File: config.mk
export PLATFORM = asap7
export DESIGN_NAME = hex_page_scheduler
export DESIGN_NICKNAME = d
export VERILOG_FILES = /design/src/rtl/hex_page_scheduler_pkg.sv /design/src/rtl/hex_decoder.sv /design/src/rtl/hex_page_scheduler_step_sync.sv /design/src/rtl/hex_page_scheduler.sv
export SDC_FILE = /design/constraint.sdc
export NUM_CORES = 1
export LEC_CHECK = 0
export BUFFER_PORTS_ARGS = -buffer_cell BUFx2_ASAP7_75t_R
export CAP_MARGIN = 20
export CORE_MARGIN = 2
export CORE_UTILIZATION = 50
export CORNER = BC
export CTS_CLUSTER_SIZE = 10
export DETAILED_ROUTE_END_ITERATION = 16
export GPL_ROUTABILITY_DRIVEN = 0
export PLACE_DENSITY_LB_ADDON = 0.2
export SLEW_MARGIN = 20
export SYNTH_ARGS = -nofsm -noshare
export SYNTH_HDL_FRONTEND = slang
export SYNTH_SLANG_ARGS = --single-unit
File: constraint.sdc
# times in ps, capacitances in fF
create_clock -name clock -period 230 [get_ports clock]
set_input_delay 11.5 -clock clock [delete_from_list [all_inputs] [get_ports clock]]
set_output_delay 11.5 -clock clock [all_outputs]
set_load 1 [all_outputs]
File: src/rtl/hex_page_scheduler_pkg.sv
// hex_page_scheduler_pkg
// Shared constants for the HEX page scheduler slice: FSM state encodings
// and the segment pattern for the digit "0".
// Ports: none (package).

package hex_page_scheduler_pkg;

  // Scheduler FSM states; 2'd3 is unused and recovers to ST_AUTO.
  localparam logic [1:0] ST_AUTO   = 2'd0;
  localparam logic [1:0] ST_MANUAL = 2'd1;
  localparam logic [1:0] ST_FROZEN = 2'd2;

  // Active-low segments {g,f,e,d,c,b,a} showing "0".
  localparam logic [6:0] SEG_ZERO = 7'b1000000;

endpackage

File: src/rtl/hex_decoder.sv
// hex_decoder
// Shared 4-bit to 7-segment decoder for the DE1/DE2 HEX displays.
// Segments are active-low, bit order {g,f,e,d,c,b,a}.
// Ports:
//   hex_digit  in  4  nibble to display
//   segments   out 7  active-low segment drive

module hex_decoder
  import hex_page_scheduler_pkg::*;
(
  input  logic [3:0] hex_digit,
  output logic [6:0] segments
);

  always_comb begin
    segments = SEG_ZERO;
    case (hex_digit)
      4'h0: segments = SEG_ZERO;
      4'h1: segments = 7'b1111001;
      4'h2: segments = 7'b0100100;
      4'h3: segments = 7'b0110000;
      4'h4: segments = 7'b0011001;
      4'h5: segments = 7'b0010010;
      4'h6: segments = 7'b0000010;
      4'h7: segments = 7'b1111000;
      4'h8: segments = 7'b0000000;
      4'h9: segments = 7'b0010000;
      4'hA: segments = 7'b0001000;
      4'hB: segments = 7'b0000011;
      4'hC: segments = 7'b1000110;
      4'hD: segments = 7'b0100001;
      4'hE: segments = 7'b0000110;
      4'hF: segments = 7'b0001110;
      default: segments = SEG_ZERO;
    endcase
  end

endmodule

File: src/rtl/hex_page_scheduler_step_sync.sv
// hex_page_scheduler_step_sync
// Brings the raw active-low push-button into the clock domain through two
// flops, then emits a single-cycle pulse on each press (falling edge).
// Ports:
//   clock       in  1  system clock
//   reset       in  1  asynchronous active-low reset
//   step_n      in  1  raw active-low button, asynchronous to clock
//   step_pulse  out 1  one-cycle pulse per press

module hex_page_scheduler_step_sync (
  input  logic clock,
  input  logic reset,
  input  logic step_n,
  output logic step_pulse
);

  logic s1, s2, s3;

  // All three flops reset to the idle (released) level, so coming out of
  // reset with the button up can never look like a press.
  always_ff @(posedge clock or negedge reset) begin
    if (!reset) begin
      s1 <= 1'b1;
      s2 <= 1'b1;
      s3 <= 1'b1;
    end else begin
      s1 <= step_n;
      s2 <= s1;
      s3 <= s2;
    end
  end

  // High only on the cycle where the synchronized level has just dropped.
  assign step_pulse = s3 & ~s2;

endmodule

File: src/rtl/hex_page_scheduler.sv
// hex_page_scheduler
// Time-multiplexes NUM_PAGES 16-bit debug words onto four HEX data digits
// plus a page-index digit. Pages rotate after DWELL cycles in auto mode,
// step on each button press, and can be frozen on the current snapshot.
// Ports:
//   clock      in  1               system clock, rising edge
//   reset      in  1               asynchronous active-low reset
//   page_data  in  16*NUM_PAGES    packed pages, page p at [16p+15:16p]
//   auto_en    in  1               1 = auto-rotate, 0 = manual stepping
//   freeze     in  1               1 = hold displayed snapshot and page
//   step_n     in  1               raw active-low push-button
//   page_sel   out 4               index of the current page
//   hex3..hex0 out 7 each          segments for display nibbles [15:12]..[3:0]
//   hex_page   out 7               segments for page_sel

module hex_page_scheduler
  import hex_page_scheduler_pkg::*;
#(
  parameter int NUM_PAGES = 4,
  parameter int DWELL     = 50000000,
  parameter int DWELL_W   = 26
) (
  input  logic                    clock,
  input  logic                    reset,
  input  logic [16*NUM_PAGES-1:0] page_data,
  input  logic                    auto_en,
  input  logic                    freeze,
  input  logic                    step_n,
  output logic [3:0]              page_sel,
  output logic [6:0]              hex3,
  output logic [6:0]              hex2,
  output logic [6:0]              hex1,
  output logic [6:0]              hex0,
  output logic [6:0]              hex_page
);

  localparam logic [DWELL_W-1:0] DWELL_LAST = DWELL_W'(DWELL - 1);
  localparam logic [3:0]         PAGE_LAST  = 4'(NUM_PAGES - 1);

  logic [1:0]         state;
  logic [DWELL_W-1:0] dwell_cnt;
  logic [15:0]        display_q;
  logic [15:0]        page_word;
  logic [3:0]         next_page;
  logic               step_pulse;

  hex_page_scheduler_step_sync u_step_sync (
    .clock      (clock),
    .reset      (reset),
    .step_n     (step_n),
    .step_pulse (step_pulse)
  );

  // Explicit wrap so non-power-of-two page counts never reach an empty page.
  assign next_page = (page_sel == PAGE_LAST) ? 4'd0 : page_sel + 4'd1;

  // Select the current page word from the packed bus.
  always_comb begin
    page_word = 16'h0000;
    for (int p = 0; p < NUM_PAGES; p++) begin
      if (page_sel == 4'(p)) page_word = page_data[16*p +: 16];
    end
  end

  // Scheduler FSM. Freeze outranks mode changes, which outrank step/dwell;
  // a step seen while frozen or on the unfreeze edge is dropped.
  always_ff @(posedge clock or negedge reset) begin
    if (!reset) begin
      state     <= ST_AUTO;
      page_sel  <= 4'd0;
      dwell_cnt <= '0;
    end else if (freeze) begin
      state <= ST_FROZEN;
    end else begin
      case (state)
        ST_FROZEN: begin
          state     <= auto_en ? ST_AUTO : ST_MANUAL;
          dwell_cnt <= '0;
        end
        ST_MANUAL: begin
          dwell_cnt <= '0;
          if (auto_en) begin
            state <= ST_AUTO;
          end else if (step_pulse) begin
            page_sel <= next_page;
          end
        end
        default: begin
          state <= ST_AUTO;
          if (!auto_en) begin
            state     <= ST_MANUAL;
            dwell_cnt <= '0;
          end else if (step_pulse || dwell_cnt == DWELL_LAST) begin
            page_sel  <= next_page;
            dwell_cnt <= '0;
          end else begin
            dwell_cnt <= dwell_cnt + DWELL_W'(1);
          end
        end
      endcase
    end
  end

  // Snapshot register: follows the selected page one cycle late and holds
  // whenever freeze is asserted, so page_data edits stay hidden until release.
  always_ff @(posedge clock or negedge reset) begin
    if (!reset) begin
      display_q <= 16'h0000;
    end else if (!freeze) begin
      display_q <= page_word;
    end
  end

  hex_decoder u_dec3 (.hex_digit(display_q[15:12]), .segments(hex3));
  hex_decoder u_dec2 (.hex_digit(display_q[11:8]),  .segments(hex2));
  hex_decoder u_dec1 (.hex_digit(display_q[7:4]),   .segments(hex1));
  hex_decoder u_dec0 (.hex_digit(display_q[3:0]),   .segments(hex0));
  hex_decoder u_decp (.hex_digit(page_sel),         .segments(hex_page));

endmodule

### Word level (Yosys, flattened, before mapping)

Memories as Yosys holds them, arrays and structs flattened.
Cells that the tools add are included.

* memories: 5
* bits in registers: 51
* output and inout port bits: 39
* input bits: 69
* memory bits (read-only): 560
* memory bits (writable): 0
* bits in latches: 0

Memories
* (name not given): words 16, width 7, read ports 1, clocked after memory_dff 0, write ports 0, RTL line hex_decoder.sv:17 `case (hex_digit)`
* (name not given): words 16, width 7, read ports 1, clocked after memory_dff 0, write ports 0, RTL line hex_decoder.sv:17
* (name not given): words 16, width 7, read ports 1, clocked after memory_dff 0, write ports 0, RTL line hex_decoder.sv:17
* (name not given): words 16, width 7, read ports 1, clocked after memory_dff 0, write ports 0, RTL line hex_decoder.sv:17
* (name not given): words 16, width 7, read ports 1, clocked after memory_dff 0, write ports 0, RTL line hex_decoder.sv:17

* divide/modulo/power cells: 0
* bitwise logic cells: 4
* eq/ne operators: 9
* shift-type cells: 0
* mux-type cells: 17
* $add $sub $neg: 2
* reductions and logical operators: 6
* order comparisons: 0
* multiply operators: 0

Operators with widths (number)
* two-way mux 26 bit: 3
* two-way mux 16 bit: 4
* adder 26 x 1 -> 26 bit, second input constant: 1
* equality test 26 bit, second input constant: 1
* two-way mux 4 bit: 5
* equality test 4 x 2 -> 1 bit, second input constant: 2
* one-hot mux 4 bit (2 select lines): 1
* two-way mux 2 bit: 3
* AND reduction 6 bit: 1
* adder 4 x 1 -> 4 bit, second input constant: 1
* equality test 4 x 1 -> 1 bit, second input constant: 1
* logical NOT 4 bit: 1
* inequality test 2 bit, second input constant: 2
* nonzero test 2 bit: 2
* inequality test 3 bit, second input constant: 1
* NOT 1 bit: 3
* equality test 2 x 1 -> 1 bit, second input constant: 1
* equality test 2 bit, second input constant: 1
* OR reduction 2 bit: 1
* bitwise AND 1 bit: 1
* logical OR 1 bit: 1
* two-way mux 1 bit: 1

### Depth between registers and ports, before layout

Gate-level depths: netlist of the first run.

* depth in word-level cells: 6
* mapped depth: 7
* depth with buffers taken out: 5

### By module

Synthesis of the first run repeated with hierarchy kept, for this count alone.

* cells, all modules: 455
* area total of the unflattened synthesis: 59.414 µm²

By module, submodules not included
* hex_page_scheduler: sequential area each 18.196 µm², times used 1, area an instance 40.387 µm², cells each 273
* hex_decoder (u_dec2 ...): sequential area each 0.000 µm², times used 3, area an instance 3.747 µm², cells each 37
* hex_decoder (u_dec0 ...): sequential area each 0.000 µm², times used 2, area an instance 3.164 µm², cells each 32
* hex_page_scheduler_step_sync: sequential area each 1.137 µm², times used 1, area an instance 1.458 µm², cells each 7

### Worst setup path before layout of the first run

OpenSTA, ideal clock, no wires.

* path type: register to register
* from: reg dwell_cnt[1]
* to: reg dwell_cnt[21]
* arrival: 205.6 ps
* path slack: 9.9 ps
* buffers on the path: 2
* cell stages (with the launch flop): 8
* data required time: 215.5 ps
* clock period less this slack: 220.1 ps
* cells stage by stage: DFFASRHQNx1 > OR4x1 > BUFx6f > OR3x1 > BUFx6f > OR3x1 > XOR2x2 > AND2x4

* word-level cells in the longest chain between the ends: 5
* elaborated cells on any way between the ends: 6

RTL lines
* start: declaration: RTL line hex_page_scheduler.sv:41 `logic [DWELL_W-1:0] dwell_cnt;`
* start signal: assignment: RTL line hex_page_scheduler.sv:97 `dwell_cnt <= dwell_cnt + DWELL_W'(1);`
* branches (longest 2 deep; another with adder 26 x 1 -> 26 bit)
* two-way mux 26 bit (*): RTL line hex_page_scheduler.sv:93 `end else if (step_pulse || dwell_cnt == DWELL_LAST) begin`
* two-way mux 26 bit (*): RTL line hex_page_scheduler.sv:90 `if (!auto_en) begin`
* two-way mux 26 bit (*): RTL line hex_page_scheduler.sv:75 `case (state)`

Mark *: on every way between the ends.
A chain may end at the register's enable or synchronous reset.

### Final worst setup path of the first run

* from: reg dwell_cnt[2]
* to: reg dwell_cnt[21]

Same word-level chain as after synthesis.

==> impl_metrics.ini, run 1 <==
[power]
irDropWorstVdd_v = 0.00657
seqPwrFrac_pct = 27.3
switchingPower_uw = 493
pwr-share-clk_pct = 13.9
p_int_uw = 729
powerDensity_nw_per_um2 = 17100
switching_share_pct = 40.4
p_leak_nw = 37.8
power_frac_comb_pct = 58.8

[worst_hold_path]
hold_class = input pin to asynchronous set/reset pin

[final_layout]
diodes = 0
drive_gt1_share_pct = 45.5
fin_util_pct = 65.7
stdcell_area_um2 = 71.3
nets = 684
syn_to_final_growth_pct = 25.5
fill_cells = 608

[sta]
relSlewSlack_pct = 75.2
hold_ws_ps = 2.56
hold_violations = 0
finalCritPeriodShare_pct = 97.5
clock_skew_ps = 4.95
finalSetupTns_ps = 0
worst_slew_pin_slew_ps = 79.2
setup_viol = 0
slew_violations = 0
fmax_mhz = 4460
rsz0062_at_grt = false
postLayoutSetupSlackWorst_ps = 5.71
fin_crit_ps = 224

[cts]
clk_latency_ps = 44
cts_buffer_depth = 2
cts-root-buf = BUFx2
htree_levels = 2
cts_tree = done
clk_pin_slew_worst_paths_ps = 35
numCtsBuffers = 5
cts.sinks = 51

[critical_path]
critical_path_class = flip-flop to flip-flop
r2r_slack_ps = 6
setup.worst_path.start_class = flip-flop
regToRegStartpoint = dwell_cnt[2]
cp.arrival_ps = 256
regToRegEndpoint = dwell_cnt[21]
end_kind = flip-flop
cp-startpoint = dwell_cnt[2]
worstPathRequired_ps = 262
cp-endpoint = dwell_cnt[21]
critPathMaxFanout = 11
reg2regPathDepth = 5

[synthesis]
synth_seq_cells = 51
yosysUniqueCellTypes = 35
synth_flop_cell = DFFASRHQNx1
ys.warnings.count = 1
syn_inst = 432
syn_area_um2 = 56.9
avgSynthCellArea_um2 = 0.132
async_reset_ff_share_pct = 100
yosysSeqAreaShare_pct = 34.0

[detailed_routing]
wl_per_cell_um = 2.02
drcViolationCount = 0
dr.pass1.iters = 4
routed_wl_mm = 1.40
drt_iter0_markers = 180
ant_nets = 0
vias = 4851
avgViaCountPerCell = 7.01

[floorplan]
die_y_um = 14.7
die_w_um = 14.7
row_count = 38
dieArea_um2 = 215
top_level_ports = 108
initial_core_util_pct = 52.4
core-area_um2 = 109

[run]
cap_violations = 0

[grt]
grt_start_max_net_pins = 33
overflow = 0
grt_pass1_wl_mm = 2.20
grt_pass1_vias = 4479
grt_usage_pct = 7.79

[placement]
place_hpwl_mm = 1.12
port-buffer-count = 107
dp_slack_ps = 15.2
placed_cell_area_um2 = 68.3

[outcome]
status = completed
[synth_stat cells (2+ instances only)]
cell type    instances  share of area (%)
OR4x1               11                2.0
XNOR2x2              9                2.5
DFFASRHQNx1         51                 34
INVx1               32                2.5
AO22x1              21                4.8
AO31x2               2               0.82
AND3x1              33                5.1
MAJx2                4               0.92
AND2x2              37                5.7
BUFx6f               2               0.51
OAI21x1             10                2.1
AO221x1             10                2.6
BUFx4f               2               0.41
OA211x2              6                1.2
AO222x2              6                1.8
OR2x2                6               0.92
AND4x1               2               0.36
OA21x2              32                5.7
XOR2x2               8                2.3
AO32x1              12                2.5
NOR2x1              17                2.6
AOI21x1              2               0.41
OR3x1               17                2.6
AND2x4               2               0.51
BUFx2               28                3.6
OR5x1                3               0.62
NAND2x1             15                2.3
AO21x1              45                6.9
[worst max-delay path, stage by stage, from the launching register on]
cell and delay, ps:
DFFASRHQNx1 57, OR4x1 32, OR3x1 42, OR3x1 36
XOR2x2 28, AND2x4 13
[how the worst min path moves through the flow]
| stage | startpoint | end | slack, ps |
|---|---|---|---|
| after floorplan | reset | u_step_sync.s1 | -14 |
| after global placement | step_n | u_step_sync.s1 | 13 |
| after detailed placement | step_n | u_step_sync.s1 | 13 |
| after CTS | reset | u_step_sync.s3 | 0.3 |
| after global routing | reset | u_step_sync.s3 | 1 |
| final | reset | u_step_sync.s2 | 3 |
[layout make-up]
| class | instances | area, um^2 | share of cell area (%) |
|---|---|---|---|
| multi-input combinational | 316 | 33.5 | 47.0 |
| tie | 51 | 2.23 | 3.13 |
| tap | 76 | 2.22 | 3.11 |
| clock inverter | 2 | 0.190 | 0.266 |
| clock buffer | 6 | 0.539 | 0.756 |
| timing repair buffer | 158 | 11.9 | 16.7 |
| sequential | 51 | 19.3 | 27.1 |
| inverter | 32 | 1.40 | 1.96 |
[state kept, by name (all words and copies together), names as in the netlist]
register	cells
u_step_sync.s3	1
u_step_sync.s1	1
page_sel	4
dwell_cnt	26
u_step_sync.s2	1
display_q	16
state	2
[logic make-up (layout without fill, tap and decap cells)]
logic type               count (synthesis)  after routing  share of synthesized area (%)
AO/OA/AOI/OAI                          148            148                           29.6
XOR/XNOR                                18             18                           5.10
adder cells (fa/ha/maj)                  4              4                          0.923
buffers and inverters                   64            198                           6.97
flip-flops                              51             51                           34.0
other                                    1             51                         0.0769
AND/OR/NAND/NOR                        146            146                           23.4
[per-stage QoR]
stage | std cells | total power [mW]
after floorplan | 482 | 0.865
after global placement | 653 | 1.04
after detailed placement | 653 | 1.05
after CTS | 689 | 1.22
after global routing | 692 | 1.27
final | 692 | 1.22
[cell usage in the layout (no fill, tap or decap), drive strengths merged]
cell,n
AO211,1
OR2,6
NOR2,17
AND3,34
BUF,164
DFFASRHQN,51
MAJ,4
AO22,21
OA21,32
AND5,1
OA211,6
AO31,2
XOR2,8
XNOR2,10
OR3,17
AND2,39
AO222,6
TIEHI,51
AND4,2
OAI21,10
AOI22,1
INV,34
AO21,45
AO221,10
NAND2,15
AOI21,2
OR5,3
OR4,11
NAND3,1
AO32,12
[routing by layer]
| metal | vias to the layer above | wire [um] | share of wire [%] | GRT usage, % |
|---|---|---|---|---|
| M1 | 1878 | - | - | - |
| M2 | 2577 | 472 | 34 | 16.4 |
| M3 | 310 | 674 | 48 | 15.9 |
| M4 | 86 | 140 | 10 | 1.84 |
| M5 | 0 | 112 | 8.0 | 3.88 |
| M6 | 0 | 0 | 0 | 0 |
| M7 | - | 0 | 0 | 0 |
[power by group through the flow]
stage               registers, mW  clock network, mW  logic [mW]
global placement            0.341                  0       0.700
detailed placement          0.343                  0       0.705
CTS                         0.335              0.171       0.717
finish                      0.334              0.170       0.718
floorplan                   0.304                  0       0.561
global route                0.338              0.180       0.754
[what timing repair did]
item,4_1_cts,5_1_grt
resized for setup,0,0
hold buffers,28,0
endpoints found under the hold margin,46,0
setup endpoints to repair,0,2
setup buffers,0,3
No activity file was read; power rests on OpenSTA's default activity.
==> inputs of run 2 (changes only) <==
Settings changed: CORE_UTILIZATION 50 to 30.
==> impl_metrics.ini, run 2 (synthesized netlist as in run 1, its figures left out) <==
[grt]
grt_start_max_net_pins = 38
overflow = 0
grt_pass1_vias = 4371
grt_pass1_wl_mm = 2.34
grt_usage_pct = 5.62

[detailed_routing]
drcViolationCount = 0
drt_iter0_markers = 190
avgViaCountPerCell = 6.91
routed_wl_mm = 1.53
wl_per_cell_um = 2.16
wl_m3_um = 714
drt-m2-wl_um = 594
m4_length_um = 116
vias = 4900
dr.pass1.iters = 4
ant_nets = 0
top_layer = M5

[sta]
fin_crit_ps = 220
finalSetupTns_ps = 0
hold_violations = 3
slew_violations = 0
relSlewSlack_pct = 58.4
rsz0062_at_grt = false
setup_viol = 0
clock_skew_ps = 2.97
worst_slew_pin_slew_ps = 133
fmax_mhz = 4540
hold_ws_ps = -0.974
finalCritPeriodShare_pct = 95.9

[critical_path]
setup.worst_path.start_class = flip-flop
critPathMaxFanout = 10
regToRegStartpoint = dwell_cnt[1]
critical_path_class = flip-flop to primary output
crit_slowest_cell = DFFASRHQNx1
crit_path_max_incr_delay_ps = 67
reg2regPathDepth = 5
end_kind = primary output
path_cells = INVx1 > AND3x1 > OR3x1 > OA21x2 > BUFx2
worstPathRequired_ps = 219
cp-startpoint = display_q[13]
cp.arrival_ps = 209
r2r_slack_ps = 11
regToRegEndpoint = dwell_cnt[21]

[final_layout]
final_cells = 709
top_register = dwell_cnt
mostFrequentLayoutCell = BUFx2
nets = 677
top_regs = dwell_cnt (26), display_q (16), page_sel (4)
final_cell_mix = BUFx2 (132), DFFASRHQNx1 (51), TIEHIx1 (51), AO21x1 (45), AND2x2 (37)
syn_to_final_growth_pct = 26.0
diodes = 0
largest_register_ffs = 26
drive_gt1_share_pct = 45.0

[placement]
place_hpwl_mm = 1.23
port-buffer-count = 107
place_inst = 678

[power]
irDropWorstVdd_v = 0.00353
p_leak_nw = 37.7
finalPower_mw = 1.24
powerDensity_nw_per_um2 = 17300

[worst_hold_path]
hold_class = input pin to asynchronous set/reset pin

[cts]
clk_latency_ps = 45
clk_pin_slew_worst_paths_ps = 22
cts.sinks = 51
htree_levels = 2
cts-root-buf = BUFx4
cts_setup_buffers = 0
cts_buffer_depth = 2
numCtsBuffers = 5
cts_tree = done

[floorplan]
die_w_um = 17.8
initial_core_util_pct = 30.8
row_count = 50
dieArea_um2 = 316
die_y_um = 17.8
core-area_um2 = 184
top_level_ports = 108

[outcome]
violations = hold timing
status = complete, but fails checks

[run]
cap_violations = 0
-- run 2: cell count changes in the layout (fill, tap and decap cells not counted) --
cell / delta
BUFx2: -8
BUFx4: +5
BUFx3: -3
INVx1: -1
INVx2: +1
INVx4: -1
-- run 2: how the worst max path moves through the flow --
stage,to,depth (start not counted)
after floorplan,dwell_cnt[21],7
after global placement,dwell_cnt[15],6
after detailed placement,dwell_cnt[24],6
after CTS,hex_page[3],6
after global routing,hex3[3],5
final,hex3[3],5
-- run 2: metal layers --
| metal | track usage (%) | vias to the layer above |
|---|---|---|
| M3 | 10.5 | 268 |
| M1 | - | 1864 |
| M7 | 0 | - |
| M6 | 0 | 0 |
| M5 | 2.72 | 0 |
| M4 | 1.64 | 75 |
| M2 | 12.7 | 2693 |
-- run 2: layout make-up --
type	count	area [um^2]
Inverter	32	1.41
Timing Repair Buffer	151	11.4
Multi-Input combinational cell	316	33.5
Tie cell	51	2.23
Tap cell	100	2.92
Sequential cell	51	19.3
Clock inverter	1	0.102
Clock buffer	7	0.758
Fill cell	974	113
-- run 2: power by group --
part,switching [mW],total (mW),leakage [nW],internal (mW)
clock network,0.112,0.194,0.658,0.0813
logic,0.321,0.708,31.5,0.387
registers,0.0596,0.335,5.51,0.275
total,0.493,1.24,37.7,0.743
-- run 2: worst max-delay path, delay by kind of cell, from the launching register on --
family                 cells  cell delay (ps)
buffers and inverters      2               42
AO/OA/AOI/OAI              1               15
AND/OR/NAND/NOR            2               39
flip-flops                 1               67
-- run 2: through the flow --
stage | util [%] | hold WS [ps] | cell area (um^2) | setup slack [ps]
floorplan | - | -14.3 | 59.0 | 9.88
global placement | 37.5 | 12.8 | 69.1 | 18.4
detailed placement | 37.5 | 12.8 | 69.1 | 16.3
CTS | 38.9 | 0.0773 | 71.7 | 3.01
global route | 38.8 | 0.726 | 71.6 | 2.05
finish | 38.8 | -0.974 | 71.6 | 9.53
-- run 2: repair_timing --
action / 4_1_cts / 5_1_grt
setup endpoints to repair: 1 / 1
gates resized for setup: 1 / 0
hold endpoints to repair: 52 / 0
hold buffers: 24 / 0
==> inputs of run 3 (changes only) <==
Settings changed: CORE_ASPECT_RATIO from default to 0.5, RECOVER_POWER from default to 100.
==> impl_metrics.ini, run 3 (synthesized netlist as in run 1, its figures left out) <==
[final_layout]
largest_register_ffs = 26
nets = 686
final_cell_mix = BUFx2 (138), DFFASRHQNx1 (51), TIEHIx1 (51), AO21x1 (45), AND2x2 (37)
mostFrequentLayoutCell = BUFx2
diodes = 0
top_register = dwell_cnt
syn_to_final_growth_pct = 26.3
drive_gt1_share_pct = 46.0
stdcell_area_um2 = 71.8
top_regs = dwell_cnt (26), display_q (16), page_sel (4)

[floorplan]
row_count = 35
die_w_um = 23.5
top_level_ports = 108
initial_core_util_pct = 31.0
core-area_um2 = 183
die_y_um = 13.7
dieArea_um2 = 322

[detailed_routing]
routed_wl_mm = 1.47
wl_per_cell_um = 2.13
drt_iter0_markers = 88
vias = 4912
ant_nets = 0
avgViaCountPerCell = 7.14
drcViolationCount = 0
dr.pass1.iters = 3

[sta]
rsz0062_at_grt = false
slew_violations = 0
clock_skew_ps = 4.35
setup_viol = 0
hold_violations = 0
finalSetupTns_ps = 0
fin_crit_ps = 224
fmax_mhz = 4470
finalCritPeriodShare_pct = 97.3
worst_slew_pin_slew_ps = 153
relSlewSlack_pct = 52.2

[power]
switching_share_pct = 40.1
pwr-share-clk_pct = 16.9
p_int_uw = 754
switchingPower_uw = 505
irDropWorstVdd_v = 0.00386
p_leak_nw = 39.0
seqPwrFrac_pct = 26.2
powerDensity_nw_per_um2 = 17500
power_frac_comb_pct = 56.9

[grt]
overflow = 0
grt_start_max_net_pins = 39
grt_usage_pct = 5.37
grt_pass1_wl_mm = 2.32
grt_pass1_vias = 4636

[critical_path]
reg2regPathDepth = 6
regToRegEndpoint = dwell_cnt[24]
setup.worst_path.start_class = flip-flop
cp.arrival_ps = 267
cp-endpoint = dwell_cnt[24]
crit_path_max_incr_delay_ps = 58
r2r_slack_ps = 6
path_cells = OR2x2 > OR5x1 > OR5x1 > AO31x2 > BUFx3 > AND2x2
end_kind = flip-flop
worstPathRequired_ps = 273
crit_slowest_cell = DFFASRHQNx1
critical_path_class = flip-flop to flip-flop
cp-startpoint = dwell_cnt[1]
crit_path_frequent_cell = OR5x1
critPathMaxFanout = 14
regToRegStartpoint = dwell_cnt[1]

[outcome]
status = completed

[worst_hold_path]
hold_class = input pin to flip-flop

[run]
cap_violations = 0

[cts]
cts.sinks = 51
clk_pin_slew_worst_paths_ps = 24
htree_levels = 2
cts_tree = done
clk_latency_ps = 46
cts-root-buf = BUFx4
numCtsBuffers = 5
cts_buffer_depth = 2

[placement]
port-buffer-count = 107
place_hpwl_mm = 1.15
placed_cell_area_um2 = 68.6
-- run 3: changes by cell type in the layout (fill, tap and decap cells not counted) --
cell,change
INVx3,+1
OR3x2,+1
BUFx12,+1
BUFx6f,+1
INVx2,-1
BUFx2,+6
CKINVDCx5p33,+1
OR3x1,-1
BUFx3,+1
BUFx8,-1
-- run 3: through the flow --
stage	utilization, %	setup WS [ps]	std cells	power, mW	hold WS, ps
finish	39.2	6.13	688	1.26	3.43
global route	39.2	0.409	688	1.32	2.32
CTS	39.1	0.922	685	1.27	2.24
detailed placement	37.5	5.61	652	1.05	13.1
global placement	37.5	6.77	652	1.05	13.2
floorplan	-	9.88	482	0.865	-14.3
-- run 3: power groups by stage --
stage          clock [mW]  combinational, mW  sequential (mW)
2_1_floorplan           0              0.561            0.304
3_3_place_gp            0              0.715            0.338
3_5_place_dp            0              0.713            0.338
4_1_cts             0.217              0.724            0.331
5_1_grt             0.226              0.755            0.335
6_report            0.213              0.716            0.330
-- run 3: timing repair --
action,CTS,global route
resized for setup,1,2
endpoints found under the setup margin,2,5
pin swaps,0,0
hold endpoints to repair,53,1
gates cloned,0,0
hold buffers,25,1
setup buffers,0,2
-- run 3: per-layer routing --
metal  global-route usage, %  vias to the layer above  routed length (um)
M7                         0                        -                   0
M3                      10.6                      224                 698
M5                      3.06                        0                 138
M4                      1.34                      112                  80
M1                         -                     1883                   -
M6                         0                        0                   0
M2                      11.3                     2693                 549
-- run 3: layout make-up --
cell class / instances / area (um^2)
well taps: 70 / 2.04
clock buffers: 6 / 0.744
clock inverters: 2 / 0.423
inverters: 32 / 1.43
multi-input cells: 316 / 33.5
repair buffers: 160 / 12.1
fillers: 987 / 111
tie cells: 51 / 2.23
flip-flops and latches: 51 / 19.3
-- run 3: how the worst min path moves through the flow --
stage                        from              to  cells past startpoint
finish               page_data[0]    display_q[0]                      4
global route        page_data[63]   display_q[15]                      4
CTS                 page_data[63]   display_q[15]                      4
detailed placement         step_n  u_step_sync.s1                      1
global placement           step_n  u_step_sync.s1                      1
floorplan                   reset  u_step_sync.s1                      0
-- run 3: worst max-delay path, delay by kind of cell, from the launching register on --
kind	cells	cell delay (ps)
buffers and inverters	1	24
AND/OR/NAND/NOR	4	106
flip-flops	1	58
AO/OA/AOI/OAI	1	30
